This run uses the ASAP7 PDK with modified .lib files. The gates' delay, capacitance and power values were changed, so the results differ from those of the original ASAP7. The other PDK files (.lef, .gds, wire RC) are unchanged.

**src/rtl/gemm_pkg.sv**
```systemverilog
// Shared types and width defaults for the GEMM array sequencer slice.
package gemm_pkg;

  localparam int unsigned NumInputsDef    = 4;
  localparam int unsigned InDataWidthDef  = 8;
  localparam int unsigned OutDataWidthDef = 32;
  localparam int unsigned KDimDef         = 4;
  localparam int unsigned AddrWidthDef    = 8;

  typedef enum logic [1:0] {
    ACC_LOCAL = 2'b00,
    ACC_SOUTH = 2'b01,
    ACC_EAST  = 2'b10
  } acc_sel_e;

  typedef enum logic [2:0] {
    ST_IDLE,
    ST_READ,
    ST_SETTLE,
    ST_FLUSH,
    ST_DONE
  } seq_state_e;

  function automatic int unsigned max_u(input int unsigned a, input int unsigned b);
    return (a > b) ? a : b;
  endfunction

endpackage

```
**src/rtl/gemm_array_sequencer_if.sv**
```systemverilog
// Sequencer bus: start/status, operand SRAM reads, array edge, C SRAM writes.
interface gemm_array_sequencer_if
  import gemm_pkg::*;
#(
  parameter int unsigned NumInputs    = NumInputsDef,
  parameter int unsigned InDataWidth  = InDataWidthDef,
  parameter int unsigned OutDataWidth = OutDataWidthDef,
  parameter int unsigned AddrWidth    = AddrWidthDef
);
  logic                              start_i;
  logic                              busy_o;
  logic                              done_o;
  logic [AddrWidth-1:0]              sram_a_raddr_o;
  logic [AddrWidth-1:0]              sram_b_raddr_o;
  logic                              sram_ab_re_o;
  logic [NumInputs*InDataWidth-1:0]  sram_a_rdata_i;
  logic [NumInputs*InDataWidth-1:0]  sram_b_rdata_i;
  logic                              arr_valid_o;
  logic [NumInputs*InDataWidth-1:0]  arr_a_o;
  logic [NumInputs*InDataWidth-1:0]  arr_b_o;
  logic [1:0]                        arr_acc_mux_sel_o;
  logic [NumInputs*OutDataWidth-1:0] arr_c_i;
  logic                              sram_c_we_o;
  logic [AddrWidth-1:0]              sram_c_waddr_o;
  logic [NumInputs*OutDataWidth-1:0] sram_c_wdata_o;

  modport master (
    input  start_i, sram_a_rdata_i, sram_b_rdata_i, arr_c_i,
    output busy_o, done_o, sram_a_raddr_o, sram_b_raddr_o, sram_ab_re_o,
           arr_valid_o, arr_a_o, arr_b_o, arr_acc_mux_sel_o,
           sram_c_we_o, sram_c_waddr_o, sram_c_wdata_o
  );

  modport slave (
    output start_i, sram_a_rdata_i, sram_b_rdata_i, arr_c_i,
    input  busy_o, done_o, sram_a_raddr_o, sram_b_raddr_o, sram_ab_re_o,
           arr_valid_o, arr_a_o, arr_b_o, arr_acc_mux_sel_o,
           sram_c_we_o, sram_c_waddr_o, sram_c_wdata_o
  );
endinterface

```
**src/rtl/gemm_skew_buffer.sv**
```systemverilog
// Diagonal skew: a load-zero input stage shared by all lanes, then lane i adds i
// more register stages so lane i lags lane 0 by i cycles.
module gemm_skew_buffer #(
  parameter int unsigned NumInputs = 4,
  parameter int unsigned DataWidth = 8
) (
  input  logic                           clk_i,
  input  logic                           rst_ni,
  input  logic                           load_i,
  input  logic [NumInputs*DataWidth-1:0] data_i,
  output logic [NumInputs*DataWidth-1:0] data_o
);

  for (genvar i = 0; i < NumInputs; i++) begin : g_lane
    logic [DataWidth-1:0] pipe_q [i+1];

    always_ff @(posedge clk_i or negedge rst_ni) begin
      if (!rst_ni) begin
        for (int d = 0; d <= i; d++) pipe_q[d] <= '0;
      end else begin
        pipe_q[0] <= load_i ? data_i[i*DataWidth +: DataWidth] : '0;
        for (int d = 1; d <= i; d++) pipe_q[d] <= pipe_q[d-1];
      end
    end

    assign data_o[i*DataWidth +: DataWidth] = pipe_q[i];
  end

endmodule

```
**src/rtl/gemm_array_sequencer.sv**
```systemverilog
// Runs one output tile on the 4x4 output-stationary array: operand fetch and
// skew, valid/acc-select sequencing, eastward drain into the C SRAM.
module gemm_array_sequencer
  import gemm_pkg::*;
#(
  parameter int unsigned NumInputs    = NumInputsDef,
  parameter int unsigned InDataWidth  = InDataWidthDef,
  parameter int unsigned OutDataWidth = OutDataWidthDef,
  parameter int unsigned KDim         = KDimDef,
  parameter int unsigned DrainCycles  = NumInputs - 1,
  parameter int unsigned AddrWidth    = AddrWidthDef
) (
  input logic                  clk_i,
  input logic                  rst_ni,
  gemm_array_sequencer_if.master bus
);

  // SETTLE spans from the cycle after the last read to the last valid cycle.
  localparam int unsigned SettleCycles = NumInputs + DrainCycles + 1;
  localparam int unsigned CntMax       = max_u(max_u(KDim, SettleCycles), NumInputs);
  localparam int unsigned CntW         = $clog2(CntMax) + 1;

  seq_state_e                        state_q, state_d;
  logic [CntW-1:0]                   cnt_q, cnt_d;
  logic                              re_q, re_d;
  logic                              rd_valid_q;
  logic [AddrWidth-1:0]              raddr_q, raddr_d;
  logic                              busy_q, busy_d;
  logic                              done_q, done_d;
  logic                              valid_q, valid_d;
  acc_sel_e                          acc_sel_q, acc_sel_d;
  logic                              we_q, we_d;
  logic [AddrWidth-1:0]              waddr_q, waddr_d;
  logic [NumInputs*OutDataWidth-1:0] wdata_q, wdata_d;

  // Next state and next registered outputs.
  always_comb begin
    state_d = state_q;
    cnt_d   = cnt_q;
    unique case (state_q)
      ST_IDLE: begin
        if (bus.start_i) begin
          state_d = ST_READ;
          cnt_d   = '0;
        end
      end
      ST_READ: begin
        if (cnt_q == CntW'(KDim - 1)) begin
          state_d = ST_SETTLE;
          cnt_d   = '0;
        end else begin
          cnt_d = cnt_q + CntW'(1);
        end
      end
      ST_SETTLE: begin
        if (cnt_q == CntW'(SettleCycles - 1)) begin
          state_d = ST_FLUSH;
          cnt_d   = '0;
        end else begin
          cnt_d = cnt_q + CntW'(1);
        end
      end
      ST_FLUSH: begin
        if (cnt_q == CntW'(NumInputs - 1)) begin
          state_d = ST_DONE;
          cnt_d   = '0;
        end else begin
          cnt_d = cnt_q + CntW'(1);
        end
      end
      ST_DONE: state_d = ST_IDLE;
      default: state_d = ST_IDLE;
    endcase

    re_d      = (state_d == ST_READ);
    raddr_d   = re_d ? AddrWidth'(cnt_d) : '0;
    busy_d    = (state_d == ST_READ) || (state_d == ST_SETTLE) || (state_d == ST_FLUSH);
    done_d    = (state_d == ST_DONE);
    // Valid rises one cycle after the first read data returns and holds until FLUSH.
    valid_d   = (rd_valid_q || valid_q) && ((state_d == ST_READ) || (state_d == ST_SETTLE));
    acc_sel_d = (state_d == ST_FLUSH) ? ACC_EAST : ACC_LOCAL;
    we_d      = (state_q == ST_FLUSH);
    waddr_d   = we_d ? (AddrWidth'(NumInputs - 1) - AddrWidth'(cnt_q)) : '0;
    wdata_d   = we_d ? bus.arr_c_i : '0;
  end

  always_ff @(posedge clk_i or negedge rst_ni) begin
    if (!rst_ni) begin
      state_q    <= ST_IDLE;
      cnt_q      <= '0;
      re_q       <= 1'b0;
      rd_valid_q <= 1'b0;
      raddr_q    <= '0;
      busy_q     <= 1'b0;
      done_q     <= 1'b0;
      valid_q    <= 1'b0;
      acc_sel_q  <= ACC_LOCAL;
      we_q       <= 1'b0;
      waddr_q    <= '0;
      wdata_q    <= '0;
    end else begin
      state_q    <= state_d;
      cnt_q      <= cnt_d;
      re_q       <= re_d;
      rd_valid_q <= re_q;
      raddr_q    <= raddr_d;
      busy_q     <= busy_d;
      done_q     <= done_d;
      valid_q    <= valid_d;
      acc_sel_q  <= acc_sel_d;
      we_q       <= we_d;
      waddr_q    <= waddr_d;
      wdata_q    <= wdata_d;
    end
  end

  gemm_skew_buffer #(.NumInputs(NumInputs), .DataWidth(InDataWidth)) u_skew_a (
    .clk_i  (clk_i),
    .rst_ni (rst_ni),
    .load_i (rd_valid_q),
    .data_i (bus.sram_a_rdata_i),
    .data_o (bus.arr_a_o)
  );

  gemm_skew_buffer #(.NumInputs(NumInputs), .DataWidth(InDataWidth)) u_skew_b (
    .clk_i  (clk_i),
    .rst_ni (rst_ni),
    .load_i (rd_valid_q),
    .data_i (bus.sram_b_rdata_i),
    .data_o (bus.arr_b_o)
  );

  assign bus.busy_o            = busy_q;
  assign bus.done_o            = done_q;
  assign bus.sram_a_raddr_o    = raddr_q;
  assign bus.sram_b_raddr_o    = raddr_q;
  assign bus.sram_ab_re_o      = re_q;
  assign bus.arr_valid_o       = valid_q;
  assign bus.arr_acc_mux_sel_o = acc_sel_q;
  assign bus.sram_c_we_o       = we_q;
  assign bus.sram_c_waddr_o    = waddr_q;
  assign bus.sram_c_wdata_o    = wdata_q;

endmodule

```
**src/flat_wrapper.sv**
```systemverilog
// flat-port wrapper written by rule: the top's interface ports become plain ports
module gemm_array_sequencer_flat import gemm_pkg::*;
#(
  parameter int unsigned NumInputs    = NumInputsDef,
  parameter int unsigned InDataWidth  = InDataWidthDef,
  parameter int unsigned OutDataWidth = OutDataWidthDef,
  parameter int unsigned KDim         = KDimDef,
  parameter int unsigned DrainCycles  = NumInputs - 1,
  parameter int unsigned AddrWidth    = AddrWidthDef
)
  (clk_i, rst_ni, bus_start_i, bus_sram_a_rdata_i, bus_sram_b_rdata_i, bus_arr_c_i, bus_busy_o, bus_done_o, bus_sram_a_raddr_o, bus_sram_b_raddr_o, bus_sram_ab_re_o, bus_arr_valid_o, bus_arr_a_o, bus_arr_b_o, bus_arr_acc_mux_sel_o, bus_sram_c_we_o, bus_sram_c_waddr_o, bus_sram_c_wdata_o);
  gemm_array_sequencer_if #(.NumInputs(NumInputs), .InDataWidth(InDataWidth), .OutDataWidth(OutDataWidth), .AddrWidth(AddrWidth)) bus_i ();
  input logic clk_i;
  input logic rst_ni;
  input wire logic [$bits(bus_i.start_i)-1:0] bus_start_i;
  input wire logic [$bits(bus_i.sram_a_rdata_i)-1:0] bus_sram_a_rdata_i;
  input wire logic [$bits(bus_i.sram_b_rdata_i)-1:0] bus_sram_b_rdata_i;
  input wire logic [$bits(bus_i.arr_c_i)-1:0] bus_arr_c_i;
  output wire logic [$bits(bus_i.busy_o)-1:0] bus_busy_o;
  output wire logic [$bits(bus_i.done_o)-1:0] bus_done_o;
  output wire logic [$bits(bus_i.sram_a_raddr_o)-1:0] bus_sram_a_raddr_o;
  output wire logic [$bits(bus_i.sram_b_raddr_o)-1:0] bus_sram_b_raddr_o;
  output wire logic [$bits(bus_i.sram_ab_re_o)-1:0] bus_sram_ab_re_o;
  output wire logic [$bits(bus_i.arr_valid_o)-1:0] bus_arr_valid_o;
  output wire logic [$bits(bus_i.arr_a_o)-1:0] bus_arr_a_o;
  output wire logic [$bits(bus_i.arr_b_o)-1:0] bus_arr_b_o;
  output wire logic [$bits(bus_i.arr_acc_mux_sel_o)-1:0] bus_arr_acc_mux_sel_o;
  output wire logic [$bits(bus_i.sram_c_we_o)-1:0] bus_sram_c_we_o;
  output wire logic [$bits(bus_i.sram_c_waddr_o)-1:0] bus_sram_c_waddr_o;
  output wire logic [$bits(bus_i.sram_c_wdata_o)-1:0] bus_sram_c_wdata_o;
  assign bus_i.start_i = bus_start_i;
  assign bus_i.sram_a_rdata_i = bus_sram_a_rdata_i;
  assign bus_i.sram_b_rdata_i = bus_sram_b_rdata_i;
  assign bus_i.arr_c_i = bus_arr_c_i;
  assign bus_busy_o = bus_i.busy_o;
  assign bus_done_o = bus_i.done_o;
  assign bus_sram_a_raddr_o = bus_i.sram_a_raddr_o;
  assign bus_sram_b_raddr_o = bus_i.sram_b_raddr_o;
  assign bus_sram_ab_re_o = bus_i.sram_ab_re_o;
  assign bus_arr_valid_o = bus_i.arr_valid_o;
  assign bus_arr_a_o = bus_i.arr_a_o;
  assign bus_arr_b_o = bus_i.arr_b_o;
  assign bus_arr_acc_mux_sel_o = bus_i.arr_acc_mux_sel_o;
  assign bus_sram_c_we_o = bus_i.sram_c_we_o;
  assign bus_sram_c_waddr_o = bus_i.sram_c_waddr_o;
  assign bus_sram_c_wdata_o = bus_i.sram_c_wdata_o;
  gemm_array_sequencer #(.NumInputs(NumInputs), .InDataWidth(InDataWidth), .OutDataWidth(OutDataWidth), .KDim(KDim), .DrainCycles(DrainCycles), .AddrWidth(AddrWidth)) u_core (.clk_i(clk_i), .rst_ni(rst_ni), .bus(bus_i));
endmodule
```
**config.mk**
```make
export PLATFORM = asap7
export DESIGN_NAME = gemm_array_sequencer_flat
export DESIGN_NICKNAME = d
export VERILOG_FILES = /design/src/rtl/gemm_pkg.sv /design/src/rtl/gemm_array_sequencer_if.sv /design/src/rtl/gemm_skew_buffer.sv /design/src/rtl/gemm_array_sequencer.sv /design/src/flat_wrapper.sv
export SDC_FILE = /design/constraint.sdc
export NUM_CORES = 1
export LEC_CHECK = 0
export ABC_AREA = 1
export ABC_CLOCK_PERIOD_IN_PS = 330
export BUFFER_PORTS_ARGS = -buffer_cell BUFx2_ASAP7_75t_R
export CAP_MARGIN = 25
export CORE_MARGIN = 3
export CORE_UTILIZATION = 52
export CORNER = WC
export DETAILED_ROUTE_END_ITERATION = 10
export GPL_ROUTABILITY_DRIVEN = 0
export PLACE_DENSITY = 0.8
export SYNTH_ARGS = -nofsm -noshare
export SYNTH_HDL_FRONTEND = slang
export SYNTH_SLANG_ARGS = --single-unit
export WC_NLDM_LIB_FILES = /design/modified/asap7sc7p5t_AO_RVT_SS_nldm_211120.lib /design/modified/asap7sc7p5t_INVBUF_RVT_SS_nldm_220122.lib /design/modified/asap7sc7p5t_OA_RVT_SS_nldm_211120.lib /design/modified/asap7sc7p5t_SIMPLE_RVT_SS_nldm_211120.lib /design/modified/asap7sc7p5t_SEQ_RVT_SS_nldm_220123.lib
```
**constraint.sdc**
```tcl
# times in ps, capacitances in fF
create_clock -name clk_i -period 330 [get_ports clk_i]
set_input_delay 99 -clock clk_i [delete_from_list [all_inputs] [get_ports clk_i]]
set_output_delay 99 -clock clk_i [all_outputs]
set_load 2 [all_outputs]
```
**asap7_excerpts/config.mk**
```make
# From asap7/config.mk (excerpt)
# The design's config.mk overrides what is set with ?=.
export DONT_USE_CELLS          = *x1p*_ASAP7* *xp*_ASAP7*
export DONT_USE_CELLS          += SDF* ICG*
export PLACE_DENSITY ?= 0.60
export MIN_ROUTING_LAYER       ?= M2
export MIN_CLK_ROUTING_LAYER   ?= M4
export MAX_ROUTING_LAYER       ?= M7
```
**asap7_excerpts/tech.lef**
```lef
# From asap7/lef/asap7_tech_1x_201209.lef (excerpt)
LAYER M2
  TYPE ROUTING ;
  DIRECTION HORIZONTAL ;
  WIDTH 0.018 ;
  PITCH 0.045 0.036 ;
END M2
LAYER M3
  TYPE ROUTING ;
  DIRECTION VERTICAL ;
  PITCH 0.036 ;
  WIDTH 0.018 ;
END M3
LAYER M4
  TYPE ROUTING ;
  DIRECTION HORIZONTAL ;
  PITCH 0.048 ;
  WIDTH 0.024 ;
END M4
LAYER M5
  TYPE ROUTING ;
  DIRECTION VERTICAL ;
  PITCH 0.048 ;
  WIDTH 0.024 ;
END M5
LAYER M6
  TYPE ROUTING ;
  DIRECTION HORIZONTAL ;
  PITCH 0.064 ;
  WIDTH 0.032 ;
END M6
LAYER M7
  TYPE ROUTING ;
  DIRECTION VERTICAL ;
  PITCH 0.064 ;
  WIDTH 0.032 ;
  TYPE ROUTING ;
  DIRECTION VERTICAL ;
END M7
# From asap7/lef/asap7sc7p5t_28_R_1x_220121a.lef (excerpt)
SITE asap7sc7p5t
  CLASS CORE ;
  SIZE 0.054 BY 0.270 ;
END asap7sc7p5t
```
**asap7_excerpts/setRC.tcl**
```tcl
# From asap7/setRC.tcl (excerpt)
# Resistance in kohm and capacitance in fF, per um of wire. Final timing uses extracted values instead.
set_layer_rc -layer M2 -resistance 4.62311E-02 -capacitance 1.84542E-01
set_layer_rc -layer M3 -resistance 3.63251E-02 -capacitance 1.53955E-01
set_layer_rc -layer M4 -resistance 2.03083E-02 -capacitance 1.89434E-01
set_layer_rc -layer M5 -resistance 1.93005E-02 -capacitance 1.71593E-01
set_layer_rc -layer M6 -resistance 1.18619E-02 -capacitance 1.76146E-01
set_layer_rc -layer M7 -resistance 1.25311E-02 -capacitance 1.47030E-01
set_wire_rc -signal -resistance 3.23151E-02 -capacitance 1.73323E-01
set_wire_rc -clock -resistance 5.13971E-02 -capacitance 1.44549E-01
```
**asap7_excerpts/modified/cells.lib**
```liberty
/* modified .lib (not the original values) */
/* An excerpt, not the whole library; the values are the modified ones that the flow read. Cells:
   for some kinds of gate, the type with the most instances after synthesis. Some cells of the worst
   setup path after layout are included. Delay tables are given for some arcs of that path, cut to
   the rows and columns near its slews and loads. The other tables are samples, cut to their first
   index points. All files have the units and conditions of the first. Everything else is left out.
   */
/* /design/modified/asap7sc7p5t_AO_RVT_SS_nldm_211120.lib (modified) */
library (asap7sc7p5t_AO_RVT_SS_nldm_211120) {
  delay_model : table_lookup;
  capacitive_load_unit (1,ff);
  leakage_power_unit : "1pW";
  time_unit : "1ps";
  voltage_unit : "1V";
  nom_voltage : 0.63;
  lu_table_template (delay_template_7x7_x1) {
    variable_1 : input_net_transition;
    variable_2 : total_output_net_capacitance;
  }
  cell (AO21x1_ASAP7_75t_R) {
    area : 0.08748;
    leakage_power () {
      value : 3015.63;
    }
    pin (Y) {
      direction : output;
      function : "(A1 * A2) + (B)";
      timing () {
        related_pin : "A1";
        timing_sense : positive_unate;
        timing_type : combinational;
        cell_rise (delay_template_7x7_x1) {
          index_1 ("5, 10, 20");
          index_2 ("0.72, 1.44, 2.88");
          values ( \
            "24.2851, 29.4528, 38.9737", \
            "25.5278, 30.6986, 40.2182", \
            "27.9315, 33.0685, 42.5912" \
          );
        }
      }
    }
    pin (A1) {
      direction : input;
      capacitance : 0.540231;
    }
    pin (A2) {
      direction : input;
      capacitance : 0.554665;
    }
    pin (B) {
      direction : input;
      capacitance : 0.555598;
    }
  }
}
/* /design/modified/asap7sc7p5t_INVBUF_RVT_SS_nldm_220122.lib (modified) */
library (asap7sc7p5t_INVBUF_RVT_SS_nldm_211120) {
  lu_table_template (delay_template_7x7_x1) {
    variable_1 : input_net_transition;
    variable_2 : total_output_net_capacitance;
  }
  power_lut_template (power_template_7x7_x1) {
    variable_1 : input_transition_time;
    variable_2 : total_output_net_capacitance;
  }
  cell (BUFx2_ASAP7_75t_R) {
    area : 0.0729;
    leakage_power () {
      value : 3470.06;
    }
    pin (Y) {
      direction : output;
      function : "A";
    }
    pin (A) {
      direction : input;
      capacitance : 0.602735;
    }
  }
  cell (BUFx3_ASAP7_75t_R) {
    area : 0.08748;
    pin (Y) {
      direction : output;
      function : "A";
      timing () {
        related_pin : "A";
        timing_sense : positive_unate;
        timing_type : combinational;
        cell_rise (delay_template_7x7_x1) {
          index_1 ("10, 20, 40");
          index_2 ("1.44, 2.88, 5.76");
          values ( \
            "18.2401, 21.1721, 26.4013", \
            "21.1716, 24.0841, 29.3061", \
            "26.4019, 29.348, 34.5464" \
          );
        }
      }
    }
    pin (A) {
      direction : input;
      capacitance : 0.699371;
    }
  }
  cell (INVx1_ASAP7_75t_R) {
    area : 0.04374;
    leakage_power () {
      value : 806.16;
    }
    pin (Y) {
      direction : output;
      function : "!A";
      timing () {
        related_pin : "A";
        timing_sense : negative_unate;
        timing_type : combinational;
        cell_rise (delay_template_7x7_x1) {
          index_1 ("20, 40, 80, 160");
          index_2 ("0.72, 1.44, 2.88");
          values ( \
            "10.7991, 14.2204, 20.8141", \
            "14.3191, 19.0466, 26.2031", \
            "18.9782, 25.5611, 35.446", \
            "24.8572, 33.9813, 47.7934" \
          );
        }
      }
      internal_power () {
        related_pin : "A";
        rise_power (power_template_7x7_x1) {
          index_1 ("5, 10, 20");
          index_2 ("0.72, 1.44, 2.88");
          values ( \
            "0.114095, 0.115857, 0.117109", \
            "0.110834, 0.113344, 0.11482", \
            "0.107097, 0.108832, 0.110682" \
          );
        }
      }
    }
    pin (A) {
      direction : input;
      capacitance : 0.769759;
    }
  }
}
/* /design/modified/asap7sc7p5t_OA_RVT_SS_nldm_211120.lib (modified) */
library (asap7sc7p5t_OA_RVT_SS_nldm_211120) {
  lu_table_template (delay_template_7x7_x1) {
    variable_1 : input_net_transition;
    variable_2 : total_output_net_capacitance;
  }
  cell (OAI21x1_ASAP7_75t_R) {
    area : 0.11664;
    leakage_power () {
      value : 3627.5;
    }
    pin (Y) {
      direction : output;
      function : "(!A1 * !A2) + (!B)";
      timing () {
        related_pin : "A1";
        timing_sense : negative_unate;
        timing_type : combinational;
        cell_rise (delay_template_7x7_x1) {
          index_1 ("5, 10, 20");
          index_2 ("0.72, 1.44");
          values ( \
            "15.8677, 20.7777", \
            "17.349, 22.2357", \
            "20.5258, 25.4248" \
          );
        }
      }
    }
    pin (A1) {
      direction : input;
      capacitance : 1.40869;
    }
    pin (A2) {
      direction : input;
      capacitance : 1.19788;
    }
    pin (B) {
      direction : input;
      capacitance : 1.59956;
    }
  }
}
/* /design/modified/asap7sc7p5t_SIMPLE_RVT_SS_nldm_211120.lib (modified) */
library (asap7sc7p5t_SIMPLE_RVT_SS_nldm_211120) {
  lu_table_template (delay_template_7x7_x1) {
    variable_1 : input_net_transition;
    variable_2 : total_output_net_capacitance;
  }
  power_lut_template (power_template_7x7_x1) {
    variable_1 : input_transition_time;
    variable_2 : total_output_net_capacitance;
  }
  cell (AND3x1_ASAP7_75t_R) {
    area : 0.08748;
    leakage_power () {
      value : 2337.09;
    }
    pin (Y) {
      direction : output;
      function : "(A * B * C)";
      timing () {
        related_pin : "A";
        timing_sense : positive_unate;
        timing_type : combinational;
        cell_rise (delay_template_7x7_x1) {
          index_1 ("5, 10");
          index_2 ("0.72, 1.44");
          values ( \
            "23.3014, 27.5402", \
            "24.1809, 28.3948" \
          );
        }
      }
      internal_power () {
        related_pin : "C";
        rise_power (power_template_7x7_x1) {
          index_1 ("5, 10");
          index_2 ("0.72, 1.44");
          values ( \
            "0.117118, 0.12147", \
            "0.114323, 0.118578" \
          );
        }
      }
    }
    pin (A) {
      direction : input;
      capacitance : 0.630968;
    }
    pin (B) {
      direction : input;
      capacitance : 0.587803;
    }
    pin (C) {
      direction : input;
      capacitance : 0.586894;
    }
  }
  cell (NAND2x1_ASAP7_75t_R) {
    area : 0.08748;
    leakage_power () {
      value : 1336.07;
    }
    pin (Y) {
      direction : output;
      function : "(!A) + (!B)";
      timing () {
        related_pin : "A";
        timing_sense : negative_unate;
        timing_type : combinational;
        cell_rise (delay_template_7x7_x1) {
          index_1 ("5, 10");
          index_2 ("0.72, 1.44, 2.88");
          values ( \
            "8.7558, 11.5321, 16.9678", \
            "9.71755, 12.5177, 17.976" \
          );
        }
      }
    }
    pin (A) {
      direction : input;
      capacitance : 1.18387;
    }
    pin (B) {
      direction : input;
      capacitance : 1.18329;
    }
  }
  cell (NOR2x2_ASAP7_75t_R) {
    area : 0.1458;
    leakage_power () {
      value : 3354.27;
    }
    pin (Y) {
      direction : output;
      function : "(!A * !B)";
      timing () {
        related_pin : "A";
        timing_sense : negative_unate;
        timing_type : combinational;
        cell_rise (delay_template_7x7_x1) {
          index_1 ("5, 10");
          index_2 ("1.44, 2.88");
          values ( \
            "15.0556, 20.1491", \
            "16.8058, 21.9347" \
          );
        }
      }
    }
    pin (A) {
      direction : input;
      capacitance : 1.93684;
    }
    pin (B) {
      direction : input;
      capacitance : 2.06213;
    }
  }
  cell (OR2x2_ASAP7_75t_R) {
    area : 0.08748;
    leakage_power () {
      value : 3805.97;
    }
    pin (Y) {
      direction : output;
      function : "(A) + (B)";
      timing () {
        related_pin : "A";
        timing_sense : positive_unate;
        timing_type : combinational;
        cell_rise (delay_template_7x7_x1) {
          index_1 ("5, 10, 20");
          index_2 ("1.44, 2.88");
          values ( \
            "22.2639, 26.7926", \
            "23.8711, 28.3955", \
            "26.9164, 31.4291" \
          );
        }
      }
    }
    pin (A) {
      direction : input;
      capacitance : 0.676439;
    }
    pin (B) {
      direction : input;
      capacitance : 0.696154;
    }
  }
  cell (TIEHIx1_ASAP7_75t_R) {
    area : 0.04374;
    leakage_power () {
      value : 1.33165;
    }
    pin (H) {
      direction : output;
      function : "1";
    }
  }
  cell (XOR2x2_ASAP7_75t_R) {
    area : 0.16038;
    leakage_power () {
      value : 3554.85;
    }
    pin (Y) {
      direction : output;
      function : "(A * !B) + (!A * B)";
      timing () {
        related_pin : "A";
        timing_sense : positive_unate;
        timing_type : combinational;
        when : "!B";
        cell_rise (delay_template_7x7_x1) {
          index_1 ("5, 10");
          index_2 ("1.44, 2.88");
          values ( \
            "30.1288, 35.6977", \
            "31.4573, 37.0143" \
          );
        }
      }
    }
    pin (A) {
      direction : input;
      capacitance : 0.965871;
    }
    pin (B) {
      direction : input;
      capacitance : 1.02732;
    }
  }
}
/* /design/modified/asap7sc7p5t_SEQ_RVT_SS_nldm_220123.lib (modified) */
library (asap7sc7p5t_SEQ_RVT_SS_nldm_220123) {
  lu_table_template (delay_template_7x7) {
    variable_1 : input_net_transition;
    variable_2 : total_output_net_capacitance;
  }
  power_lut_template (passive_power_template_7x1) {
    variable_1 : input_transition_time;
  }
  cell (DFFASRHQNx1_ASAP7_75t_R) {
    area : 0.37908;
    leakage_power () {
      value : 6927.59;
    }
    pin (QN) {
      direction : output;
      function : "IQN";
      timing () {
        related_pin : "CLK";
        timing_sense : non_unate;
        timing_type : rising_edge;
        cell_fall (delay_template_7x7) {
          index_1 ("10, 20, 40");
          index_2 ("1.44, 2.88");
          values ( \
            "75.9878, 87.7725", \
            "79.0407, 90.8294", \
            "84.7712, 96.568" \
          );
        }
      }
    }
    pin (CLK) {
      direction : input;
      capacitance : 0.533798;
      internal_power () {
        when : "(!D * !RESETN * !SETN * !QN)";
        rise_power (passive_power_template_7x1) {
          index_1 ("5, 10");
          values ( \
            "0.171937, 0.170664" \
          );
        }
      }
    }
    pin (D) {
      direction : input;
      capacitance : 0.649208;
    }
    pin (RESETN) {
      direction : input;
      capacitance : 0.865951;
    }
    pin (SETN) {
      direction : input;
      capacitance : 1.26248;
    }
    ff (IQN,IQNN) {
      clear : "!SETN";
      clocked_on : "CLK";
      next_state : "!D";
      preset : "!RESETN";
    }
  }
}
```
The following results are with the modified .lib, not the original.
Word level (Yosys, flattened, before mapping)
Cells that the tools add are included.
- word-level logic and storage cells: 70
- bits of input ports: 195
- output and inout port bits: 223
- bits in registers: 319
- muxes and demuxes: 21
- reduce and logical (&&, ||, !) cells: 6
- eq/ne operators: 9
- add/subtract/negate cells: 2
- operators with widths (cell ; number):
    2-to-1 mux 128 bit ; 1
    2-to-1 mux 8 bit ; 9
    2-to-1 mux 4 bit ; 4
    == test 3 x 2 -> 1 bit, second input constant ; 4
    2-to-1 mux 3 bit ; 4
    case mux 3 bit (4 select lines) ; 1
    case mux 4 bit (3 select lines) ; 1
    == test 3 x 1 -> 1 bit, second input constant ; 2
    subtractor 2 x 4 -> 5 bit, first input constant ; 1
    adder 4 x 1 -> 4 bit, second input constant ; 1
    == test 4 x 2 -> 1 bit, second input constant ; 1
    == test 4 x 3 -> 1 bit, second input constant ; 1
    == test 3 bit, second input constant ; 1
    logical NOT 3 bit ; 1
    logical OR 1 bit ; 3
    2-to-1 mux 2 bit ; 1
    OR reduction 2 bit ; 1
    logical AND 1 bit ; 1

Logic depth before layout (Yosys ltp)
- depth in word-level cells: 6
- gate-level depth with buffers: 10
- gate-level depth less buffers: 10

Hierarchy
From an unflattened synthesis, not the netlist that was laid out.
- cells, all modules: 982
- area total of the unflattened synthesis: 175.849 um2
- by module, submodules not included (module ; times used ; cells an instance ; seq. area each (um2) ; area each (um2)):
    gemm_array_sequencer ; 1 ; 542 ; 56.862 ; 98.138
    gemm_skew_buffer ; 2 ; 220 ; 30.326 ; 38.856

Least setup slack after synthesis
Ideal clock, no wire load.
- path kind: register -> register
- start point: register u_core.state_q[0]
- end point: register u_core.waddr_q[1], in the netlist u_core.bus.sram_c_waddr_o[1]
- setup slack: 21.6 ps
- period minus slack after synthesis: 308.4 ps
- cell stages (with the launch flop): 6
- arrival: 279.7 ps
- setup time: 28.7 ps
- cell sequence: DFFASRHQNx1 INVx1 AND2x4 BUFx3 BUFx2 AND3x1
- word-level cells in the longest chain between the ends: 2
- RTL lines (item ; line ; source):
    start, declared ; gemm_array_sequencer.sv:23 ; seq_state_e state_q, state_d;
    start signal, assigned ; gemm_array_sequencer.sv:102 ; state_q <= state_d;
    == test 3 x 2 -> 1 bit ; gemm_array_sequencer.sv:82 ; we_d = (state_q == ST_FLUSH);
    2-to-1 mux 8 bit ; gemm_array_sequencer.sv:83 ; waddr_d = we_d ? (AddrWidth'(NumInputs - 1) - AddrWidth'(cnt_q)) : '0;
    named net u_core.waddr_d[1] ; gemm_array_sequencer.sv:33 ; logic [AddrWidth-1:0] waddr_q, waddr_d;
    end signal, assigned ; gemm_array_sequencer.sv:112 ; waddr_q <= waddr_d;
    end, declared ; gemm_array_sequencer.sv:33 ;
The timed path passes the listed nets, and every way through them passes these cells.

Worst setup path after layout
- start point: register u_core.raddr_q[1], in the netlist u_core.bus.sram_a_raddr_o[1]
- end point: output port bus_sram_a_raddr_o[1]
- RTL lines (item ; line ; source):
    start, declared ; gemm_array_sequencer.sv:27 ; logic [AddrWidth-1:0] raddr_q, raddr_d;
    start signal, assigned ; gemm_array_sequencer.sv:106 ; raddr_q <= raddr_d;
    end, declared ; flat_wrapper.sv:21 ; output wire logic [$bits(bus_i.sram_a_raddr_o)-1:0] bus_sram_a_raddr_o;
No word-level cell between the ends.

Cells and area after synthesis, for the excerpt's cell types
- cells by type (library cell ; number ; area of all instances (um2)):
    INVx1 ; 314 ; 13.734
    DFFASRHQNx1 ; 310 ; 117.515
    AND3x1 ; 133 ; 11.635
    BUFx2 ; 98 ; 7.144
    NAND2x1 ; 31 ; 2.712
    NOR2x2 ; 2 ; 0.292
    OAI21x1 ; 2 ; 0.233
    AO21x1 ; 2 ; 0.175
    XOR2x2 ; 1 ; 0.160
    BUFx3 ; 1 ; 0.087
    OR2x2 ; 1 ; 0.087
    TIEHIx1 ; 1 ; 0.044
    other types (12) ; 90 ; 8.325
    all cells ; 986 ; 162.144

Worst setup path after layout, arc by arc
Extracted parasitics: loads include the wires, and delays are computed at the effective capacitance, not at the whole load.
- path kind: register -> output
- clock arrival at the launching flip-flop: 106.2 ps
- arc by arc (library cell ; pins ; edge in and out ; input wire delay (ps) ; input slew (ps) ; load capacitance (fF) ; cell delay (ps) ; output arrival (ps)):
    DFFASRHQNx1 ; CLK->QN ; rise->fall ; 0.0 ; 18.9 ; 2.08 ; 83.7 ; 189.9
    INVx1 ; A->Y ; fall->rise ; 0.6 ; 43.9 ; 1.91 ; 22.1 ; 212.6
    BUFx3 ; A->Y ; rise->rise ; 0.1 ; 27.4 ; 2.66 ; 25.4 ; 238.1
- arrival: 238.6 ps
- data required time: 231.0 ps
- setup slack: -7.6 ps

The following results are with the modified .lib, not the original.
==> flow_results.xml <==
<?xml version="1.0" encoding="UTF-8"?>
<metrics>
  <group name="run_status">
    <metric name="outcome" unit="">finished, violations left</metric>
    <metric name="failed_checks" unit="">negative setup slack</metric>
  </group>
  <group name="floorplan">
    <metric name="core.rowCount" unit="">64</metric>
    <metric name="floorplan.die.width" unit="um">23.66</metric>
    <metric name="core_area" unit="um^2">304.2</metric>
    <metric name="fp.dieH" unit="um">23.66</metric>
    <metric name="io_pins" unit="">418</metric>
    <metric name="floorplan.initialDensity" unit="">0.5330</metric>
    <metric name="die_area" unit="um^2">559.7</metric>
  </group>
  <group name="worst_setup_path">
    <metric name="critical-path-max-stage-delay" unit="ps">84</metric>
    <metric name="critPathMaxFanout" unit="">2</metric>
    <metric name="cp_top_family" unit="">flip-flops</metric>
    <metric name="setup.worst_path.start_class" unit="">flip-flop</metric>
    <metric name="cp_class" unit="">reg -&gt; out</metric>
    <metric name="cp.arrival" unit="ps">239</metric>
    <metric name="endpoint_kind" unit="">output port</metric>
    <metric name="path_buf_inv" unit="">2</metric>
    <metric name="worstPathCellList" unit="">INVx1, BUFx3</metric>
    <metric name="critical_path_required" unit="ps">231</metric>
    <metric name="standard_cell_with_the_maximum_stage_delay_on_the_critical_path" unit="">DFFASRHQNx1_ASAP7_75t_R</metric>
  </group>
  <group name="logic_synthesis">
    <metric name="syn-instance-count" unit="">986</metric>
    <metric name="synth.yosys.seq_area_share" unit="">0.7248</metric>
    <metric name="synth.lib_cells_used.distinct" unit="">24</metric>
    <metric name="ys_ff_latch" unit="">310</metric>
    <metric name="synth.cell_area" unit="um^2">162.1</metric>
    <metric name="synth_area_leader_cell" unit="">DFFASRHQNx1_ASAP7_75t_R</metric>
    <metric name="yosysWarnings" unit="">1</metric>
    <metric name="ys_top_cells_by_area" unit="">DFFASRHQNx1_ASAP7_75t_R, INVx1_ASAP7_75t_R, AND3x1_ASAP7_75t_R, BUFx2_ASAP7_75t_R, AND2x2_ASAP7_75t_R</metric>
    <metric name="syn_avg_cell_area" unit="um^2">0.1644</metric>
    <metric name="synth_top_area_frac" unit="">0.7248</metric>
  </group>
  <group name="routing">
    <metric name="drt_pass1_iterations" unit="">4</metric>
    <metric name="wl_per_cell" unit="um">2.296</metric>
    <metric name="final_antenna_net_count" unit="">0</metric>
    <metric name="detail_route.drc_violations" unit="">0</metric>
    <metric name="wl" unit="um">4416</metric>
    <metric name="via_per_inst" unit="">5.615</metric>
    <metric name="vias" unit="">10800</metric>
    <metric name="detail_route.iter0.violations" unit="">234</metric>
  </group>
  <group name="finish">
    <metric name="synth_to_layout_area_growth" unit="%">36.84</metric>
    <metric name="sequential_cell_area" unit="um^2">117.5</metric>
    <metric name="insertedDiodeCount" unit="">0</metric>
    <metric name="multi_input_area" unit="um^2">22.93</metric>
    <metric name="num-nets-final" unit="">1967</metric>
    <metric name="num-fill-cells" unit="">1300</metric>
    <metric name="post_route_cells_drive_above_1_share" unit="">0.3777</metric>
    <metric name="final_design_area_no_fill" unit="um^2">221.9</metric>
  </group>
  <group name="sta">
    <metric name="fin_worst_skew" unit="ps">10.54</metric>
    <metric name="finalHoldWorstSlack" unit="ps">5.711</metric>
    <metric name="timing.setup.tns" unit="ps">-33.40</metric>
    <metric name="slew_viol_final" unit="">0</metric>
    <metric name="worst_slew_margin_rel" unit="">0.3079</metric>
    <metric name="timing.final.hold_violations" unit="">0</metric>
    <metric name="rsz0062_at_grt" unit="">yes</metric>
    <metric name="maxClockFrequency" unit="MHz">2963</metric>
    <metric name="fin_crit" unit="ps">337.6</metric>
    <metric name="fin_crit_sh" unit="">1.023</metric>
    <metric name="setup_viol_count_final" unit="">8</metric>
    <metric name="postLayoutSetupSlackWorst" unit="ps">-7.551</metric>
    <metric name="transition_time_of_the_tightest_slew_check_pin" unit="ps">221.5</metric>
  </group>
  <group name="clock_tree">
    <metric name="path_clk_slew" unit="ps">20</metric>
    <metric name="cts_num_sinks" unit="">310</metric>
    <metric name="worstSkewPairLatency" unit="ps">108</metric>
    <metric name="htreeDepth" unit="">2</metric>
    <metric name="clock_tree.buffer_depth" unit="">3</metric>
    <metric name="clock_tree.root_cell" unit="">BUFx4_ASAP7_75t_R</metric>
    <metric name="numCtsBuffers" unit="">36</metric>
    <metric name="tritoncts" unit="">done</metric>
  </group>
  <group name="global_route">
    <metric name="via_count_of_the_first_global_routing_pass" unit="">9639</metric>
    <metric name="grt_first_pass_wirelength" unit="um">5919</metric>
    <metric name="groute.usage.overall" unit="">0.08675</metric>
    <metric name="grt.overflow.total" unit="">0</metric>
    <metric name="grt_start_max_net_pins" unit="">81</metric>
  </group>
  <group name="placement">
    <metric name="placed_area" unit="um^2">205.8</metric>
    <metric name="pre_cts_ws" unit="ps">26.81</metric>
    <metric name="place.detailed.hpwl" unit="um">3409</metric>
    <metric name="io_buffers" unit="">408</metric>
  </group>
  <group name="pwr">
    <metric name="pwr_density_cell" unit="nW/um^2">12480</metric>
    <metric name="leakagePower" unit="nW">3453</metric>
    <metric name="vdd.ir_drop.worst" unit="mV">5.682</metric>
    <metric name="power.total" unit="mW">2.769</metric>
  </group>
  <group name="min_path">
    <metric name="timing.hold.worst.class" unit="">in -&gt; reg</metric>
  </group>
  <group name="flow_run">
    <metric name="max_cap_viol_count" unit="">0</metric>
  </group>
</metrics>
sequential cells by signal, summed over array words and instances, names as in the netlist:
signal,count
u_core.bus.sram_ab_re_o,1
u_core.bus.arr_acc_mux_sel_o,1
u_core.bus.sram_c_we_o,1
u_core.bus.busy_o,1
u_core.u_skew_b.g_lane.pipe_q,56
u_core.bus.sram_c_waddr_o,5
u_core.u_skew_a.g_lane.pipe_q,56
u_core.bus.sram_c_wdata_o,128
u_core.u_skew_a.data_o,24
u_core.bus.arr_valid_o,1
u_core.bus.done_o,1
u_core.state_q,2
u_core.cnt_q,4
u_core.rd_valid_q,1
u_core.bus.sram_a_raddr_o,4
u_core.u_skew_b.data_o,24
cell usage in the layout, fill, tap and decap left out:
| cell type | Yosys | routed |
|---|---|---|
| AND2x2_ASAP7_75t_R | 66 | 66 |
| AND2x4_ASAP7_75t_R | 3 | 3 |
| AND3x1_ASAP7_75t_R | 133 | 133 |
| AO21x1_ASAP7_75t_R | 2 | 2 |
| AOI21x1_ASAP7_75t_R | 1 | 1 |
| BUFx10_ASAP7_75t_R | 0 | 2 |
| BUFx2_ASAP7_75t_R | 98 | 455 |
| BUFx24_ASAP7_75t_R | 0 | 2 |
| BUFx3_ASAP7_75t_R | 1 | 78 |
| BUFx4_ASAP7_75t_R | 0 | 5 |
| BUFx4f_ASAP7_75t_R | 0 | 5 |
| BUFx5_ASAP7_75t_R | 0 | 3 |
| BUFx6f_ASAP7_75t_R | 1 | 5 |
| BUFx8_ASAP7_75t_R | 0 | 33 |
| DFFASRHQNx1_ASAP7_75t_R | 310 | 310 |
| INVx1_ASAP7_75t_R | 314 | 312 |
| INVx2_ASAP7_75t_R | 7 | 11 |
| INVx3_ASAP7_75t_R | 0 | 2 |
| INVx4_ASAP7_75t_R | 1 | 1 |
| NAND2x1_ASAP7_75t_R | 31 | 31 |
| NAND2x2_ASAP7_75t_R | 1 | 1 |
| NAND3x1_ASAP7_75t_R | 4 | 4 |
| NOR2x1_ASAP7_75t_R | 2 | 2 |
| NOR2x2_ASAP7_75t_R | 2 | 2 |
| OA21x2_ASAP7_75t_R | 2 | 2 |
| OAI21x1_ASAP7_75t_R | 2 | 2 |
| OAI22x1_ASAP7_75t_R | 1 | 1 |
| OR2x2_ASAP7_75t_R | 1 | 1 |
| TIEHIx1_ASAP7_75t_R | 1 | 310 |
| TIELOx1_ASAP7_75t_R | 1 | 9 |
| XOR2x2_ASAP7_75t_R | 1 | 1 |
power by group:
| part | total (mW) | switching [mW] | internal (mW) |
|---|---|---|---|
| sequential | 0.958 | 0.104 | 0.853 |
| combinational | 1.18 | 0.673 | 0.506 |
| clock | 0.630 | 0.330 | 0.300 |
| total | 2.77 | 1.11 | 1.66 |
kinds of logic after synthesis:
family,Yosys count,synth area share
AO/OA/AOI/OAI,8,0.005395
XOR/XNOR,1,0.0009891
buffers and inverters,422,0.1333
flip-flops,310,0.7248
other,2,0.0005395
AND/OR/NAND/NOR,243,0.1351
through the flow:
step	util	std cells
global route	0.7294	1923
floorplan	-	1303
global placement	0.6766	1767
finish	0.7294	1923
CTS	0.7045	1831
detailed placement	0.6766	1767
routing by layer:
metal	up-vias	wire, um	share of wire	global-route usage
M7	-	0	0	0
M6	2	0	0	0
M5	2	508	0.12	0.06394
M4	301	803	0.18	0.07329
M3	966	2000	0.45	0.1561
M2	5572	1103	0.25	0.1420
M1	3954	-	-	-
worst reg2reg max path: cells and delay by family, from the launching register on:
| kind | cells | stage delay (ps) |
|---|---|---|
| and+or+nand+nor | 1 | 101 |
| DFF | 1 | 99 |
| buffers and inverters | 2 | 82 |
cells in the mapped netlist:
library cell and n:
AND2x2_ASAP7_75t_R 66, AND2x4_ASAP7_75t_R 3, AND3x1_ASAP7_75t_R 133, AO21x1_ASAP7_75t_R 2, AOI21x1_ASAP7_75t_R 1, BUFx2_ASAP7_75t_R 98
BUFx3_ASAP7_75t_R 1, BUFx6f_ASAP7_75t_R 1, DFFASRHQNx1_ASAP7_75t_R 310, INVx1_ASAP7_75t_R 314, INVx2_ASAP7_75t_R 7, INVx4_ASAP7_75t_R 1
NAND2x1_ASAP7_75t_R 31, NAND2x2_ASAP7_75t_R 1, NAND3x1_ASAP7_75t_R 4, NOR2x1_ASAP7_75t_R 2, NOR2x2_ASAP7_75t_R 2, OA21x2_ASAP7_75t_R 2
OAI21x1_ASAP7_75t_R 2, OAI22x1_ASAP7_75t_R 1, OR2x2_ASAP7_75t_R 1, TIEHIx1_ASAP7_75t_R 1, TIELOx1_ASAP7_75t_R 1, XOR2x2_ASAP7_75t_R 1
final cells by class:
type                       count  area share
clock buffer                  57     0.03509
timing repair buffer         531      0.1868
clock inverter                 4    0.001183
sequential                   310      0.5296
tap                          128     0.01682
inverter                     322     0.06427
multi-input combinational    252      0.1034
tie                          319     0.06289
final timing paths:
kind,startpoint,end,slack [ps],depth (start not counted)
max,u_core.bus.sram_a_raddr_o[1]$_DFF_PN0_,bus_sram_a_raddr_o[1],-8,2
min,bus_arr_c_i[55],u_core.bus.sram_c_wdata_o[55]$_DFF_PN0_,6,2
max reg2reg,u_core.state_q[1]$_DFF_PN0_,u_core.bus.sram_c_wdata_o[102]$_DFF_PN0_,16,3
min reg2reg,u_core.u_skew_a.g_lane[3].pipe_q[19]$_DFF_PN0_,u_core.u_skew_a.g_lane[3].pipe_q[11]$_DFF_PN0_,47,1
max in group asynchronous,rst_ni,u_core.bus.sram_c_wdata_o[46]$_DFF_PN0_,151,3
min in group asynchronous,rst_ni,u_core.u_skew_b.g_lane[2].pipe_q[11]$_DFF_PN0_,18,2
timing repair:
action                                  4_1_cts  5_1_grt
endpoints found under the setup margin       15       74
hold endpoints to repair                      0       92
pin swaps                                     0        0
setup buffers                                 3        2
hold buffers                                  0       90
resized for setup                            16       59
(Power assumes the default switching activity.)
